### config.mk
export PLATFORM = asap7
export DESIGN_NAME = strobe_gen
export DESIGN_NICKNAME = d
export VERILOG_FILES = /design/src/rtl/strobe_gen_pkg.sv /design/src/rtl/strobe_chan.sv /design/src/rtl/strobe_gen.sv
export SDC_FILE = /design/constraint.sdc
export NUM_CORES = 1
export LEC_CHECK = 0
export BUFFER_PORTS_ARGS = -buffer_cell BUFx2_ASAP7_75t_R
export CAP_MARGIN = 10
export CORE_MARGIN = 0.5
export CORE_UTILIZATION = 50
export CORNER = TC
export CTS_CLUSTER_DIAMETER = 50
export DETAILED_ROUTE_END_ITERATION = 8
export HOLD_SLACK_MARGIN = 5.0
export PLACE_DENSITY = 0.78
export SYNTH_ARGS = -nofsm -noshare
export SYNTH_HDL_FRONTEND = slang
export SYNTH_SLANG_ARGS = --single-unit
### constraint.sdc
# times in ps, capacitances in fF
create_clock -name clk -period 1070 [get_ports clk]
set_input_delay 214 -clock clk [delete_from_list [all_inputs] [get_ports clk]]
set_output_delay 214 -clock clk [all_outputs]
set_load 1 [all_outputs]
### src/rtl/strobe_gen_pkg.sv
// Shared definitions for the strobe generator: channel mode encodings and
// the per-cycle action each channel takes.
package strobe_gen_pkg;

  localparam logic MODE_PULSE  = 1'b0;
  localparam logic MODE_SQUARE = 1'b1;

  typedef enum logic [1:0] {
    CH_SYNC,
    CH_IDLE,
    CH_TERM,
    CH_COUNT
  } chan_action_e;

  // Sync outranks everything, a disabled channel parks, otherwise count or wrap.
  function automatic chan_action_e next_action(input logic sync, input logic en,
                                               input logic term);
    if (sync)      return CH_SYNC;
    else if (!en)  return CH_IDLE;
    else if (term) return CH_TERM;
    else           return CH_COUNT;
  endfunction

endpackage

### src/rtl/strobe_chan.sv
// One strobe channel: counter, active/shadow interval pair and output register.
// A shadow interval is promoted to active only when the counter restarts.
module strobe_chan
  import strobe_gen_pkg::*;
#(
  parameter int               WIDTH          = 16,
  parameter logic [WIDTH-1:0] RESET_INTERVAL = {WIDTH{1'b1}}
) (
  input  logic             clk,
  input  logic             rst,
  input  logic             en,
  input  logic             mode,
  input  logic [WIDTH-1:0] interval,
  input  logic             load,
  input  logic             sync,
  output logic             clk_out,
  output logic             pending
);

  logic [WIDTH-1:0] cnt;
  logic [WIDTH-1:0] act;
  logic [WIDTH-1:0] shd;
  chan_action_e     action;
  logic             apply;

  always_comb begin
    action = next_action(sync, en, cnt == act);
    apply  = pending && (action != CH_COUNT);
  end

  // A load on the same edge as an apply keeps pending set; act sees the old shadow.
  always_ff @(posedge clk or posedge rst) begin
    if (rst) begin
      cnt     <= '0;
      act     <= RESET_INTERVAL;
      shd     <= '0;
      pending <= 1'b0;
      clk_out <= 1'b0;
    end else begin
      if (load)
        shd <= interval;

      if (load)
        pending <= 1'b1;
      else if (apply)
        pending <= 1'b0;

      if (apply)
        act <= shd;

      case (action)
        CH_SYNC, CH_IDLE: begin
          cnt     <= '0;
          clk_out <= 1'b0;
        end
        CH_TERM: begin
          cnt     <= '0;
          clk_out <= (mode == MODE_SQUARE) ? ~clk_out : 1'b1;
        end
        CH_COUNT: begin
          cnt <= cnt + WIDTH'(1);
          if (mode == MODE_PULSE)
            clk_out <= 1'b0;
        end
        default: begin
          cnt     <= '0;
          clk_out <= 1'b0;
        end
      endcase
    end
  end

endmodule

### src/rtl/strobe_gen.sv
// Multi-channel programmable strobe / square-wave generator; each channel is an
// independent strobe_chan, with sync restarting every channel's phase together.
module strobe_gen
  import strobe_gen_pkg::*;
#(
  parameter int               WIDTH          = 16,
  parameter int               CHANNELS       = 4,
  parameter logic [WIDTH-1:0] RESET_INTERVAL = {WIDTH{1'b1}}
) (
  input  logic                      clk,
  input  logic                      rst,
  input  logic [CHANNELS-1:0]       en,
  input  logic [CHANNELS-1:0]       mode,
  input  logic [CHANNELS*WIDTH-1:0] interval,
  input  logic [CHANNELS-1:0]       load,
  input  logic                      sync,
  output logic [CHANNELS-1:0]       clk_out,
  output logic [CHANNELS-1:0]       pending
);

  for (genvar i = 0; i < CHANNELS; i++) begin : g_chan
    strobe_chan #(
      .WIDTH          (WIDTH),
      .RESET_INTERVAL (RESET_INTERVAL)
    ) u_chan (
      .clk      (clk),
      .rst      (rst),
      .en       (en[i]),
      .mode     (mode[i]),
      .interval (interval[i*WIDTH +: WIDTH]),
      .load     (load[i]),
      .sync     (sync),
      .clk_out  (clk_out[i]),
      .pending  (pending[i])
    );
  end

endmodule

==> results.yml <==
grt:
  overflow: 0
  grt_pass1_wl_mm: 3.77
  grt_use_total: 0.0897
  grt_max_degree: 105
  grt_pass1_vias: 8023
power_and_ir_drop:
  power_density_nw_per_um2: 2740
  clkPwrFrac: 0.375
  p_int_uw: 307
  peakVddDrop_v: 0.00121
  p_switching_uw: 139
  leakage_nw: 105
  p_sw_frac: 0.312
  total_power_uw: 446
  pwr-share-seq: 0.466
  p_comb_frac: 0.159
placement:
  gp_congestion: 0.567
  port_buffers: 86
  dp_cells: 1200
  hpwl_mm: 1.60
drt:
  m4_wirelength_um: 159
  drt-m2-wl_um: 850
  drt_iter0_drc: 220
  routedWlPerCell_um: 1.82
  viasPerCell: 6.90
  ant_nets: 0
  drc_errors: 0
  wl_m3_mm: 1.17
  routed-via-count: 8503
  wl_mm: 2.24
  first_pass_iters: 4
  highest_layer: "M5"
synth:
  synthTopCellsByArea: "DFFASRHQNx1, OA21x2, XOR2x2, NAND2x1, AOI21x1"
  yosysTopAreaCell: "DFFASRHQNx1"
  synth_seq_cells: 200
  synth_ff_type: "DFFASRHQNx1"
  ys.warnings.count: 1
  syn_area_um2: 142
  synthArstFlopShare: 1.00
  yosysSeqAreaShare: 0.534
  synth_cells: 832
  synth_area_per_cell_um2: 0.170
  netlist.area_leader.share: 0.534
  synth_cell_types: 35
outcome:
  outcome: "completed"
sta:
  final.setup.tns_ps: 0
  hold_ws_ps: 51.7
  finalCritPeriodShare: 0.446
  fin_worst_skew_ps: 7.43
  setup_viol: 0
  max_freq_mhz: 2090
  grt_setup_unrepaired: "false"
  slew_headroom: 0.000370
  layout_min_cycle_time_ps: 478
  tightest_slew_ps: 320
  hold_viol_final: 0
  drv_slew: 0
clock_network:
  max-clock-path-buffers: 2
  worstSkewPairLatency_ps: 88
  cts_tree: "done"
  postCtsSetupBuffers: 0
  postCtsHoldBufs: 0
  cts.sinks: 200
  cts-resized-gates: 0
  clk_pin_slew_ps: 22
  numCtsBuffers: 17
  htreeDepth: 4
  root_buffer: "BUFx4"
floorplan:
  dieArea_um2: 318
  io_pins: 87
  rows: 62
  die_h_um: 17.8
  die_w_um: 17.8
  coreArea_um2: 281
  start_util: 0.505
hold_path:
  hp-class: "register to register"
  min_from: "g_chan[0].u_chan.shd[4]"
cells_and_area:
  insertedDiodeCount: 0
  nFillCells: 1398
  fin_cells: 1232
  ff_latch_area_um2: 75.8
  final_nets: 1174
  multi_input_area_um2: 61.5
  mostFrequentLayoutCells: "DFFASRHQNx1, TIEHIx1, OA21x2, NAND2x1, BUFx2"
  drive_gt1_frac: 0.333
  area_growth_pct: 14.8
setup_path:
  arrival_ps: 264
  startpoint_type: "register"
  r2r-start: "g_chan[0].u_chan.cnt[0]"
  crit_fanout: 18
  required_ps: 856
  path_class: "register to output pin"
  critPathLaunch: "g_chan[1].u_chan.pending"
  crit_path_end_kind: "output pin"
run:
  maxCapViolations: 0
[Yosys cell counts (2+ instances only)]
library cell and count:
INVx1 30, AND2x4 2, OR4x1 15, BUFx2 38
OA31x2 2, BUFx3 5, DFFASRHQNx1 200, NOR2x2 3
OR2x2 19, AOI221x1 16, OA21x2 116, AO221x1 2
OAI21x1 15, AND3x1 63, AO21x1 5, OR3x1 24
OA211x2 2, XNOR2x2 15, XOR2x2 57, AND5x1 2
NAND2x1 104, AND2x2 28, AOI21x1 50, OR5x1 8
[area by class of cell]
cell class	instances	area share
tie cells	200	0.0537
well taps	124	0.0222
flip-flops and latches	200	0.465
clock buffers	19	0.0230
repair buffers	88	0.0399
clock inverters	13	0.00976
multi-input cells	558	0.377
inverters	30	0.00850
[routing by layer]
layer  vias up  GRT usage
M2        4835      0.214
M1        3176          -
M3         416      0.183
M4          76     0.0230
M7           -          0
M6           0          0
M5           0     0.0220
[metrics by stage]
| stage | setup WS [ps] | instance area, um2 | utilization |
|---|---|---|---|
| 2_1_floorplan | 420 | 151 | - |
| 3_3_place_gp | 575 | 158 | 0.560 |
| 3_5_place_dp | 570 | 158 | 0.560 |
| 4_1_cts | 591 | 163 | 0.579 |
| 5_1_grt | 575 | 163 | 0.579 |
| 6_report | 592 | 163 | 0.579 |
[flip-flops by register name, summed over array words and instances (netlist names)]
name	flops
g_chan.u_chan.pending	4
g_chan.u_chan.cnt	64
g_chan.u_chan.clk_out	4
g_chan.u_chan.shd	64
g_chan.u_chan.act	64
[cell families after synthesis]
| group | share of synthesized area |
|---|---|
| other | 0.000308 |
| XOR/XNOR | 0.0814 |
| AND/OR/NAND/NOR | 0.175 |
| flip-flops | 0.534 |
| AO/OA/AOI/OAI | 0.176 |
| buffers and inverters | 0.0319 |
[worst max-delay path, cell delays in order, from the launching register on]
cell and delay, ps:
DFFASRHQNx1 117, INVx1 30, BUFx2 28
[worst paths after layout]
path	cells past startpoint	slack, ps	end
worst max register to register	6	682	g_chan[0].u_chan.act[1]
min in group asynchronous	2	136	g_chan[0].u_chan.shd[4]
worst min register to register	1	52	g_chan[0].u_chan.act[4]
worst max-delay path	2	592	pending[1]
worst min-delay path	1	52	g_chan[0].u_chan.act[4]
max in group asynchronous	3	715	g_chan[3].u_chan.act[9]
[power groups by stage]
stage                     combinational [mW]  clock (mW)  sequential (mW)
final                                 0.0710       0.167            0.208
after global routing                  0.0750       0.176            0.209
after CTS                             0.0710       0.169            0.208
after detailed placement              0.0707           0            0.212
after global placement                0.0698           0            0.212
after floorplan                       0.0636           0            0.209
Power figures use the tool's default switching activity.
